`src/rtl/usb_uc_loader.sv`:
```
// Microcode loader: parses a framed byte stream into 16-bit words and writes them
// to the microcode RAM at sequential wrapping addresses, with an optional checksum.
module usb_uc_loader #(
    parameter int ADDR_W  = 8,
    parameter bit CSUM_EN = 1'b1
) (
    input  logic              clk,
    input  logic              rst,
    input  logic [7:0]        in_data,
    input  logic              in_valid,
    output logic              in_ready,
    output logic [ADDR_W-1:0] uc_addr,
    output logic [15:0]       uc_data,
    output logic              uc_we,
    output logic              busy,
    output logic              done,
    output logic              ok
);

    typedef enum logic [2:0] {
        HDR_ADDR,
        HDR_CNT,
        W_LO,
        W_HI,
        CS_LO,
        CS_HI,
        FIN
    } state_t;

    state_t            state_q, state_d;
    logic [ADDR_W-1:0] ptr_q, ptr_d;
    logic [8:0]        cnt_q, cnt_d;
    logic [15:0]       sum_q, sum_d;
    logic [7:0]        lo_q, lo_d;
    logic [7:0]        cs_lo_q, cs_lo_d;
    logic [ADDR_W-1:0] uc_addr_q, uc_addr_d;
    logic [15:0]       uc_data_q, uc_data_d;
    logic              uc_we_q, uc_we_d;
    logic              ok_q, ok_d;
    logic              accept;
    logic [15:0]       word;

    assign in_ready = (state_q != FIN);
    assign busy     = (state_q != HDR_ADDR);
    assign done     = (state_q == FIN);
    assign uc_addr  = uc_addr_q;
    assign uc_data  = uc_data_q;
    assign uc_we    = uc_we_q;
    assign ok       = ok_q;

    assign accept = in_valid & in_ready;
    assign word   = {in_data, lo_q};

    always_comb begin
        state_d   = state_q;
        ptr_d     = ptr_q;
        cnt_d     = cnt_q;
        sum_d     = sum_q;
        lo_d      = lo_q;
        cs_lo_d   = cs_lo_q;
        uc_addr_d = uc_addr_q;
        uc_data_d = uc_data_q;
        uc_we_d   = 1'b0;
        ok_d      = ok_q;
        case (state_q)
            HDR_ADDR: if (accept) begin
                ptr_d   = ADDR_W'(in_data);
                state_d = HDR_CNT;
            end
            HDR_CNT: if (accept) begin
                // A count byte of zero stands for a full 256-word frame.
                cnt_d   = (in_data == 8'd0) ? 9'd256 : {1'b0, in_data};
                sum_d   = 16'd0;
                state_d = W_LO;
            end
            W_LO: if (accept) begin
                lo_d    = in_data;
                state_d = W_HI;
            end
            W_HI: if (accept) begin
                uc_data_d = word;
                uc_addr_d = ptr_q;
                uc_we_d   = 1'b1;
                ptr_d     = ptr_q + ADDR_W'(1);
                cnt_d     = cnt_q - 9'd1;
                sum_d     = sum_q + word;
                if (cnt_q == 9'd1) begin
                    if (CSUM_EN) begin
                        state_d = CS_LO;
                    end else begin
                        ok_d    = 1'b1;
                        state_d = FIN;
                    end
                end else begin
                    state_d = W_LO;
                end
            end
            CS_LO: if (accept) begin
                cs_lo_d = in_data;
                state_d = CS_HI;
            end
            CS_HI: if (accept) begin
                ok_d    = ({in_data, cs_lo_q} == sum_q);
                state_d = FIN;
            end
            FIN:     state_d = HDR_ADDR;
            default: state_d = HDR_ADDR;
        endcase
    end

    always_ff @(posedge clk or negedge rst) begin
        if (!rst) begin
            state_q   <= HDR_ADDR;
            ptr_q     <= '0;
            cnt_q     <= '0;
            sum_q     <= '0;
            lo_q      <= '0;
            cs_lo_q   <= '0;
            uc_addr_q <= '0;
            uc_data_q <= '0;
            uc_we_q   <= 1'b0;
            ok_q      <= 1'b0;
        end else begin
            state_q   <= state_d;
            ptr_q     <= ptr_d;
            cnt_q     <= cnt_d;
            sum_q     <= sum_d;
            lo_q      <= lo_d;
            cs_lo_q   <= cs_lo_d;
            uc_addr_q <= uc_addr_d;
            uc_data_q <= uc_data_d;
            uc_we_q   <= uc_we_d;
            ok_q      <= ok_d;
        end
    end

endmodule

```
`config.mk`:
```
export PLATFORM = ihp-sg13g2
export DESIGN_NAME = usb_uc_loader
export DESIGN_NICKNAME = d
export VERILOG_FILES = /design/src/rtl/usb_uc_loader.sv
export SDC_FILE = /design/constraint.sdc
export NUM_CORES = 1
export LEC_CHECK = 0
export ABC_AREA = 1
export BUFFER_PORTS_ARGS = -buffer_cell sg13g2_buf_2
export CORE_MARGIN = 24
export CORE_UTILIZATION = 30
export CTS_CLUSTER_SIZE = 5
export DETAILED_ROUTE_END_ITERATION = 16
export PLACE_DENSITY = 0.53
export SYNTH_ARGS = -nofsm -noshare
export SYNTH_HDL_FRONTEND = slang
export SYNTH_SLANG_ARGS = --single-unit
```
`constraint.sdc`:
```
create_clock -name clk -period 4.2 [get_ports clk]
set_input_delay 0.42 -clock clk [delete_from_list [all_inputs] [get_ports clk]]
set_output_delay 0.42 -clock clk [all_outputs]
set_load 0.03 [all_outputs]
```
Word level (Yosys, flattened, before mapping)
Cells that the tools add are included.
Word-level totals
  bits of input ports: 11
  bits in registers: 78
  output and inout port bits: 29
  logic and storage cells: 61
Cells by class
  multiplexer cells: 20
  $add $sub $neg: 3
  bitwise gates (word level): 1
  reductions and logical operators: 12
  equal/unequal tests: 15
Operator list (count)
  two-way mux 16 bit: 2
  one-hot mux 16 bit (2 select lines): 1
  two-way mux 9 bit: 3
  two-way mux 3 bit: 7
  one-hot mux 3 bit (6 select lines): 1
  one-hot mux 9 bit (2 select lines): 1
  adder 16 bit: 1
  == test 16 bit: 1
  two-way mux 8 bit: 2
  one-hot mux 8 bit (2 select lines): 1
  != test 2 bit, second input constant: 6
  == test 3 bit, second input constant: 3
  == test 9 x 1 -> 1 bit, second input constant: 1
  subtractor 9 x 1 -> 9 bit, second input constant: 1
  adder 8 x 1 -> 8 bit, second input constant: 1
  zero test 8 bit: 1
  AND reduction 2 bit: 4
  == test 3 x 2 -> 1 bit, second input constant: 2
  AND reduction 3 bit: 2
  AND reduction 6 bit: 1
  nonzero test 2 bit: 2
  == test 3 x 1 -> 1 bit, second input constant: 1
  zero test 3 bit: 1
  != test 3 bit, second input constant: 1
  other kinds (3): 4

Longest topological paths before layout
Gate-level depths: netlist of run 1.
  depth after elaboration: 4
  depth in mapped cells: 20
  mapped depth without buffers: 20

Least setup slack after synthesis of run 1
No wires, ideal clock.
  path type: reg-to-reg
  start point: register lo_q[0]
  end point: register sum_q[14]
  arrival time: 1.397 ns
  stages on the path, launching flop included: 21
  path slack: 2.686 ns
  required time: 4.082 ns
  buffers on the path: 0
  period minus slack after synthesis: 1.514 ns
  library setup time: 0.118 ns
  cell sequence: dfrbpq_1 nand2_2 o21ai_1 nand2_2 nand2_2 nand2_2 nand3_1 nand2_2 nand2_2 nand3_1 nand2_2 nand3_1 nand2_2 nand3_1 nand2_2 nand2_2 nand2_2 nand2_2 nand2_2 nand3_1 nand2_1
On the way
  cells in the longest elaborated chain, start to end: 3
Ends and longest elaborated chain
  start: declaration: RTL line 34  | logic [7:0] lo_q, lo_d;
  start signal: assignment: RTL line 128  | lo_q <= lo_d;
  adder 16 bit: RTL line 86  | sum_d = sum_q + word;
  two-way mux 16 bit: RTL line 80  | W_HI: if (accept) begin
  one-hot mux 16 bit (2 select lines): RTL line 65  | case (state_q)
  end signal: assignment: RTL line 127  | sum_q <= sum_d;
  end: declaration: RTL line 33  | logic [15:0] sum_q, sum_d;
Every way passes these cells. The select of a mux whose other input is x is not followed.
A chain may end at the register's enable or synchronous reset.

Worst setup path after layout of run 1
  start point: register state_q[1]
  end point: register uc_addr_q[6], in the netlist uc_addr[6]
On the way
  cells in the longest elaborated chain, start to end: 3
  elaborated cells on any way between the ends: 4
  classes of those cells: 2 x eq/ne; 1 x bitwise; 1 x reduce/logical
Ends and longest elaborated chain
  start: declaration: RTL line 30  | state_t state_q, state_d;
  start signal: assignment: RTL line 124  | state_q <= state_d;
  != test 3 bit: RTL line 43  | assign in_ready = (state_q != FIN);
  AND 1 bit: RTL line 51  | assign accept = in_valid & in_ready;
  AND reduction 2 bit (no source line) (*)
  end signal: assignment: RTL line 130  | uc_addr_q <= uc_addr_d;
  end: declaration: RTL line 36  | logic [ADDR_W-1:0] uc_addr_q, uc_addr_d;
Every way passes the cells marked *; elsewhere a longest branch is shown, timed or not.

==> impl_metrics.tcl, run 1 <==
set metrics [dict create \
    cp-endpoint "uc_addr[6]" \
    clk_pin_slew_ns 0.03 \
    clock_latency_ns 0.29 \
    drv_fanout 1 \
    rr_startpoint "state_q[1]" \
    ys_warn_count 1 \
    timing.rr.end "uc_addr[6]" \
    num_tap_cells 0 \
    synth_top_area_cell "dfrbpq_1" \
    reg2reg_slack_ns 2.14 \
    postCtsSetupRepairBufs 0 \
    cp-end-kind "register" \
    hold_viol 0 \
    synth_seq_cells 78 \
    num_vias 3499 \
    cts_buffers 17 \
    io_buffers 39 \
    cts_resized 0 \
    tightestPinTransition_ns 0.3041 \
    seq_area_um2 3821 \
    leakage_nw 1028 \
    hpwl_mm 11.73 \
    grtUsageTotal_pct 4.864 \
    dp.cells 570 \
    die_x_um 205.6 \
    crit_type "reg2reg" \
    fin_tns_setup_ns 0 \
    drt_iter0_drc 125 \
    setup_viol 0 \
    die_area_um2 42270 \
    synthTopCellsByCount "nand2_1, dfrbpq_1, inv_1, nor2_1, o21ai_1" \
    area_delta_synth_final_pct 16.27 \
    final_antenna_net_count 0 \
    drc_errors 0 \
    post-route-util_pct 35.50 \
    hold_path.class "reg2reg" \
    period_needed_ns 2.058 \
    cp.arrival_ns 2.23 \
    core-area_um2 24400 \
    die_h_um 205.6 \
    synth_flop_cell "dfrbpq_1" \
    grt_pass1_vias 3611 \
    syn_nets 525 \
    synth_area_per_cell_um2 14.49 \
    cp_data_required_time_ns 4.37 \
    slew_violations 0 \
    synth_top_area_share_pct 51.29 \
    clock_path_buffers 2 \
    cp_max_fo 8 \
    grt_overflow_total 0 \
    design.final.nets 600 \
    power_density_nw_per_um2 360.9 \
    synth.distinct_cells 30 \
    rsz0062_at_grt "no" \
    synth.top_cells.by_area "dfrbpq_1, nand2_1, o21ai_1" \
    wl_metal2_mm 7.763 \
    drt_pass1_iterations 4 \
    antennaDiodeCount 0 \
    violations "max-fanout violations" \
    synthesis.area_um2 7450 \
    cap_violations 0 \
    synth_most_common_cell "nand2_1" \
    peakVddDrop_v 0.004644 \
    final_cell_area_um2 8662 \
    startpoint "state_q[1]" \
    wl_metal4_um 293 \
    power.total_mw 3.126 \
    fin_crit_sh_pct 48.99 \
    post_drt_wl_per_cell_um 24.99 \
    h-tree-depth 4 \
    wl_metal3_mm 6.661 \
    relSlewSlack_pct 87.87 \
    start_kind "register" \
    ioPinCount 40 \
    layout.cells.non_filler 589 \
    outcome "complete, but fails checks" \
    n_fill_cell 1603 \
    place.gp.congestion 0.4845 \
    max_freq_ghz 0.4860 \
    antenna_found_initial 0 \
    cts.sinks 78 \
    skew_ns 0.001924 \
    dpl_cell_area_um2 7902 \
    cts_hold_buf 0 \
    r2r_cells 10 \
    start_util_pct 30.53 \
    synth_cells 514 \
    drive_gt1_share_pct 13.58 \
    rows 41 \
    cts_tree "done" \
    drt-total-wl_mm 14.72 \
    yosysSeqAreaShare_pct 51.29 \
    grt_pass1_wl_mm 23.28 \
    root_buffer "buf_8" \
    viasPerCell 5.941 \
    multiInputGateArea_um2 3077 \
    grt_max_degree 17 \
]
[flip-flops by register name (all words and copies together), names as in the netlist]
name	flops
cnt_q	9
cs_lo_q	8
lo_q	8
ok	1
ptr_q	8
state_q	3
sum_q	16
uc_addr	8
uc_data	16
uc_we	1
[critical path: stages (launching register included)]
cell	delay, ns
dfrbpq_1	0.22
nand2_1	0.16
nor2_1	0.25
inv_1	0.20
nor2_1	0.21
buf_1	0.21
buf_1	0.20
buf_1	0.19
buf_1	0.18
nor2_1	0.06
a21oi_1	0.06
[cells by family after synthesis]
logic type      synth area share, %
compound gates                13.81
xor+xnor                      1.948
buf+inv                       7.404
flops                         51.29
mux                           1.486
simple gates                  24.06
[layer usage]
layer | share of wire, % | up-vias | track usage, %
Metal5 | 0 | - | 0
Metal4 | 2.0 | 0 | 0
Metal3 | 45 | 37 | 8.018
Metal2 | 53 | 1594 | 11.84
Metal1 | - | 1868 | -
[final cells by class]
class                   count  share of cell area [%]
flip-flops and latches     78                   44.11
multi-input cells         346                   35.53
clock buffers              17                   8.651
repair buffers             72                   6.850
inverters                  74                   4.734
clock inverters             2                  0.1257
[placed cells by master, fill, tap and decap left out, drive strengths merged]
cell type / instances
a221oi: 1
xnor2: 6
nand2: 104
and2: 4
buf: 89
a21o: 2
nand3b: 5
xor2: 4
a22oi: 5
nand4: 4
dfrbpq: 78
nand2b: 6
a21oi: 48
inv: 76
nor3: 5
nor2: 63
o21ai: 55
nor4: 3
nand3: 22
mux2: 6
nor2b: 3
[worst min-delay path by stage]
stage,from,endpoint,slack [ns],cells past startpoint
after floorplan,cs_lo_q[0],cs_lo_q[0],0.28,2
after global placement,cs_lo_q[0],cs_lo_q[0],0.29,2
after detailed placement,cs_lo_q[3],cs_lo_q[3],0.29,2
after CTS,in_valid,state_q[1],0.30,2
after global routing,in_valid,state_q[1],0.30,2
final,uc_addr[0],uc_addr[0],0.30,2
[metrics by stage]
| step | setup WS [ns] | hold slack, ns |
|---|---|---|
| floorplan | 2.686 | 0.2761 |
| global placement | 2.263 | 0.2876 |
| detailed placement | 2.113 | 0.2892 |
| CTS | 2.103 | 0.2980 |
| global route | 1.865 | 0.3006 |
| finish | 2.142 | 0.2958 |
[power by group]
group | total, mW | internal (mW) | switching [mW]
logic | 0.807 | 0.307 | 0.500
clock network | 0.811 | 0.570 | 0.240
registers | 1.51 | 1.39 | 0.120
total | 3.13 | 2.27 | 0.859
(Power assumes the default switching activity.)
==> run 2: changes to the inputs <==
PLACE_DENSITY = 0.55   (was 0.53)
clock period = 1.81 ns   (was 4.2 ns; I/O delays follow)
==> run 2 against run 1 <==
- the run still ends with max-fanout violations unresolved
- first-iteration DRC count increased by 34%
- register-to-register slack worse by 2.0 ns
- hold slack got worse by 0.23 ns
- die area unchanged
- largest power group unchanged
- count of clock-buffer cells in the layout unchanged
- combinational power up 150%
- fmax up 20%
- final cell count increased by 3.7%
- global-route usage is 0.058 points higher
==> impl_metrics.tcl, run 2 (same netlist as run 1, synthesis figures left out) <==
set metrics [dict create \
    relSlewSlack_pct 84.18 \
    dp.cells 575 \
    grtUsageTotal_pct 4.922 \
    final_cell_area_um2 8838 \
    critPathBufInv 0 \
    hold_viol 0 \
    reg2reg_slack_ns 0.1 \
    num_vias 3659 \
    p_clk_share_pct 25.7 \
    dpl_cell_area_um2 7943 \
    leakage_nw 1018 \
    cp_data_required_time_ns 1.99 \
    hold_end "state_q[1]" \
    r2r_cells 20 \
    grt_overflow_total 0 \
    grt_pass1_wl_mm 23.71 \
    drt-total-wl_mm 15.44 \
    setup_slack_ns 0.09874 \
    layout.cells.non_filler 611 \
    core-area_um2 24400 \
    n_fill_cell 1586 \
    start_util_pct 30.53 \
    seq_power_share_pct 47.4 \
    io_buffers 39 \
    max_freq_ghz 0.5844 \
    post_drt_wl_per_cell_um 25.27 \
    final_antenna_net_count 0 \
    power_density_nw_per_um2 836.1 \
    peakVddDrop_v 0.02256 \
    slowest_delay_ns 0.20 \
    drc_errors 0 \
    die_x_um 205.6 \
    skew_ns 0.007384 \
    crit_type "reg2reg" \
    drt_iter0_drc 167 \
    violations "max-fanout violations" \
    cellInternalPower_mw 5.323 \
    hold_start "in_valid" \
    hold_path.class "in2reg" \
    ioPinCount 40 \
    setup_viol 0 \
    slew_violations 0 \
    clock_path_buffers 2 \
    clk_pin_slew_ns 0.03 \
    crit_family "simple AND/OR/NAND/NOR gates" \
    period_needed_ns 1.711 \
    drv_fanout 1 \
    outcome "complete, but fails checks" \
    post-route-util_pct 36.22 \
    start_kind "register" \
    fin_crit_sh_pct 94.54 \
    grt_max_degree 17 \
    cp_max_fo 4 \
    viasPerCell 5.989 \
    power.total_mw 7.390 \
    cap_violations 0 \
    cts_buffers 17 \
    cp.arrival_ns 1.89 \
    drive_gt1_share_pct 14.40 \
    timing.rr.end "sum_q[14]" \
    place.gp.congestion 0.4792 \
    tightestPinTransition_ns 0.3967 \
    drt_pass1_iterations 4 \
    area_delta_synth_final_pct 18.63 \
    pwr-share-comb_pct 26.9 \
    die_h_um 205.6 \
    root_buffer "buf_8" \
    rr_startpoint "sum_q[0]" \
    cp-end-kind "register" \
    rsz0062_at_grt "yes" \
    path_common_cell "nand2_2" \
    hpwl_mm 11.92 \
    cts_tree "done" \
    mostFrequentLayoutCells "nand2_1, inv_1, dfrbpq_1" \
    design.final.nets 622 \
    h-tree-depth 4 \
    rows 41 \
    whs_path_depth 2 \
    pre_cts_slack_ns 0.09482 \
    crit_chain "nand2_2, o21ai_1, nand2_2, nand2_2, nand2_2, nand3_1, nand2_2, nand2_2, nand3_1, nand2_2, nand3_1, nand2_2, nand3_1, nand2_2, nand2_2, nand2_2, nand2_2, nand2_2, nand3_1, nand2_1" \
    cts.sinks 78 \
    cp_slowest_cell "dfrbpq_2" \
    antenna_found_initial 0 \
    clock_latency_ns 0.30 \
    p_sw_mw 2.066 \
    num_tap_cells 0 \
    antennaDiodeCount 0 \
    final_common_cell "nand2_1" \
    die_area_um2 42270 \
    switching_share_pct 27.95 \
    grt_pass1_vias 3745 \
]
-- run 2: cell types whose count changed in the layout (fill, tap and decap cells not counted) --
cell,change
buf_1,+19
buf_2,+3
dfrbpq_1,-4
dfrbpq_2,+4
nor2_1,-1
nor2_2,+1
-- run 2: how the worst max path moves through the flow --
stage	from	to	cells past startpoint
6_report	sum_q[0]	sum_q[14]	20
5_1_grt	sum_q[0]	sum_q[14]	20
4_1_cts	lo_q[0]	sum_q[15]	19
3_5_place_dp	lo_q[0]	sum_q[14]	20
3_3_place_gp	state_q[1]	uc_data[11]	9
2_1_floorplan	lo_q[0]	sum_q[14]	20
-- run 2: what timing repair did --
action                                  CTS  global route
resized for setup                         0             5
endpoints found under the setup margin    0             6
setup buffers                             0            17
hold buffers                              0             0
-- run 2: area by class of cell --
class	count	area, um2	share of cell area [%]
Multi-Input combinational cell	346	3081	34.86
Clock buffer	17	749.3	8.479
Sequential cell	78	3828	43.32
Inverter	74	410.1	4.640
Timing Repair Buffer	94	758.4	8.581
Clock inverter	2	10.89	0.1232
-- run 2: worst register-to-register path, delay by kind of cell (launching register included) --
| kind | cells | stage delay, ns |
|---|---|---|
| simple gates | 19 | 1.25 |
| flops | 1 | 0.20 |
| compound gates | 1 | 0.14 |
-- run 2: through the flow --
step	setup TNS (ns)	hold WS (ns)
finish	0	0.06457
global route	-0.1074	0.06203
CTS	0	0.05388
detailed placement	0	0.2870
global placement	0	0.2894
floorplan	0	0.2570
-- run 2: power by group through the flow --
stage               registers, mW  logic [mW]  clock network (mW)
global route                 3.56        2.23                2.00
detailed placement           3.52        1.91                   0
global placement             3.51        1.88                   0
floorplan                    3.66        1.18                   0
finish                       3.50        1.99                1.90
CTS                          3.51        1.92                1.93
-- run 2: layer usage --
| metal | track usage (%) | routed length (um) | up-vias |
|---|---|---|---|
| Metal1 | - | - | 1910 |
| Metal2 | 11.78 | 8342 | 1679 |
| Metal3 | 8.189 | 6771 | 70 |
| Metal4 | 0.09419 | 327 | 0 |
| Metal5 | 0 | 0 | - |
==> run 3: changes to the inputs <==
PLACE_DENSITY = default   (was 0.55)
PLACE_DENSITY_LB_ADDON = 0.2   (was default)
==> run 3 against run 2 <==
- the run still ends with max-fanout violations unresolved
- clock skew decreased by 0.0021 ns
- utilization is 0.10 points higher
- critical path depth stayed put
- count of clock-buffer cells in the layout unchanged
- die area unchanged
- non-clock buffer count fell by 9
- final cell count fell by 1.5%
- routed wire length is 1.4% higher
- largest cell class unchanged
==> impl_metrics.tcl, run 3 (same netlist as run 1, synthesis figures left out) <==
set metrics [dict create \
    final_antenna_net_count 0 \
    layout.cells.non_filler 602 \
    timing.rr.end "sum_q[14]" \
    clock_path_buffers 2 \
    crit_type "reg2reg" \
    cp-endpoint "sum_q[14]" \
    fin_crit_sh_pct 93.08 \
    num_vias 3587 \
    viasPerCell 5.958 \
    die_area_um2 42270 \
    peakVddDrop_v 0.01193 \
    mostFrequentLayoutCells "nand2_1, dfrbpq_1, inv_1" \
    cp-end-kind "register" \
    cts_buffers 17 \
    slew_violations 0 \
    crit_family "simple AND/OR/NAND/NOR gates" \
    final_cell_area_um2 8863 \
    design.final.nets 613 \
    grt_pass1_wl_mm 24.44 \
    rows 41 \
    cp.arrival_ns 1.87 \
    post_drt_wl_per_cell_um 26.00 \
    die_h_um 205.6 \
    power.total_mw 7.377 \
    ioPinCount 40 \
    reg2reg_slack_ns 0.13 \
    setup_viol 0 \
    start_kind "register" \
    relSlewSlack_pct 85.93 \
    cp_data_required_time_ns 1.99 \
    dp.cells 578 \
    hold_path.class "in2reg" \
    cap_violations 0 \
    grtUsageTotal_pct 5.159 \
    worst-path-stages 20 \
    final_common_cell "nand2_1" \
    rr_startpoint "sum_q[0]" \
    leakage_nw 1019 \
    pwr-share-comb_pct 26.6 \
    p_clk_share_pct 25.8 \
    cellInternalPower_mw 5.319 \
    drt_iter0_drc 152 \
    antenna_found_initial 0 \
    clock_latency_ns 0.30 \
    clk_pin_slew_ns 0.03 \
    drt-total-wl_mm 15.66 \
    p_sw_mw 2.057 \
    post-route-util_pct 36.33 \
    period_needed_ns 1.685 \
    hold_viol 0 \
    outcome "complete, but fails checks" \
    critPathBufInv 0 \
    drive_gt1_share_pct 15.95 \
    path_common_cell "nand2_2" \
    cp_max_fo 4 \
    drc_errors 0 \
    seq_power_share_pct 47.6 \
    drt_pass1_iterations 4 \
    hpwl_mm 12.18 \
    cp_slowest_cell "dfrbpq_2" \
    start_util_pct 30.53 \
    grt_overflow_total 0 \
    slowest_delay_ns 0.20 \
    crit_chain "nand2_2, o21ai_1, nand2_2, nand2_2, nand2_2, nand3_1, nand2_2, nand2_2, nand3_1, nand2_2, nand3_1, nand2_2, nand3_1, nand2_2, nand2_2, nand2_2, nand2_2, nand2_2, nand3_1, nand2_1" \
    startpoint "sum_q[0]" \
    place.gp.congestion 0.4879 \
    io_buffers 39 \
    max_freq_ghz 0.5936 \
    h-tree-depth 4 \
    rsz0062_at_grt "yes" \
    area_delta_synth_final_pct 18.97 \
    num_tap_cells 0 \
    drv_fanout 1 \
    skew_ns 0.005239 \
    antennaDiodeCount 0 \
    n_fill_cell 1594 \
    grt_pass1_vias 3694 \
    cts.sinks 78 \
    switching_share_pct 27.88 \
    violations "max-fanout violations" \
    power_density_nw_per_um2 832.3 \
    root_buffer "buf_8" \
    cts_tree "done" \
    core-area_um2 24400 \
    r2r_cells 20 \
    grt_max_degree 17 \
    die_x_um 205.6 \
    tightestPinTransition_ns 0.3528 \
    dpl_cell_area_um2 8061 \
]
==> run 3: worst min path at each step <==
stage / start / end / slack [ns] / cells after the start
after floorplan: in_valid / state_q[1] / 0.26 / 1
after global placement: uc_addr[0] / uc_addr[0] / 0.29 / 2
after detailed placement: uc_data[6] / uc_data[6] / 0.29 / 2
after CTS: in_valid / state_q[1] / 0.05 / 2
after global routing: in_valid / state_q[1] / 0.04 / 2
final: in_valid / state_q[1] / 0.06 / 2
==> run 3: area by class of cell <==
class / count / area [um2] / share of cell area, %
inverter: 74 / 410.1 / 4.626
sequential: 78 / 3827 / 43.17
clock buffer: 17 / 749.3 / 8.454
clock inverter: 2 / 10.89 / 0.1228
multi-input combinational: 346 / 3077 / 34.72
timing repair buffer: 85 / 789.3 / 8.905
==> run 3: per-layer routing <==
layer	global-route usage, %	routed length (um)
Metal2	12.44	8349
Metal3	8.475	6907
Metal4	0.1465	398
Metal5	0	0
==> run 3: metrics by stage <==
| stage | worst slack, ns | setup TNS [ns] | hold slack (ns) |
|---|---|---|---|
| 6_report | 0.1253 | 0 | 0.06448 |
| 2_1_floorplan | 0.2957 | 0 | 0.2570 |
| 3_3_place_gp | 0.1341 | 0 | 0.2860 |
| 5_1_grt | -0.06890 | -0.07812 | 0.03953 |
| 4_1_cts | 0.08002 | 0 | 0.04932 |
| 3_5_place_dp | 0.09324 | 0 | 0.2930 |
==> run 3: power groups by stage <==
stage / Combinational (mW) / Sequential (mW) / Clock, mW
detailed placement: 1.96 / 3.53 / 0
CTS: 1.97 / 3.51 / 1.94
global route: 2.20 / 3.58 / 2.01
global placement: 1.95 / 3.52 / 0
floorplan: 1.18 / 3.66 / 0
finish: 1.96 / 3.51 / 1.91
==> run 3: repair_timing <==
item / 4_1_cts / 5_1_grt
setup buffers: 0 / 5
hold buffers: 0 / 0
endpoints found under the setup margin: 0 / 2
gates resized for setup: 0 / 3
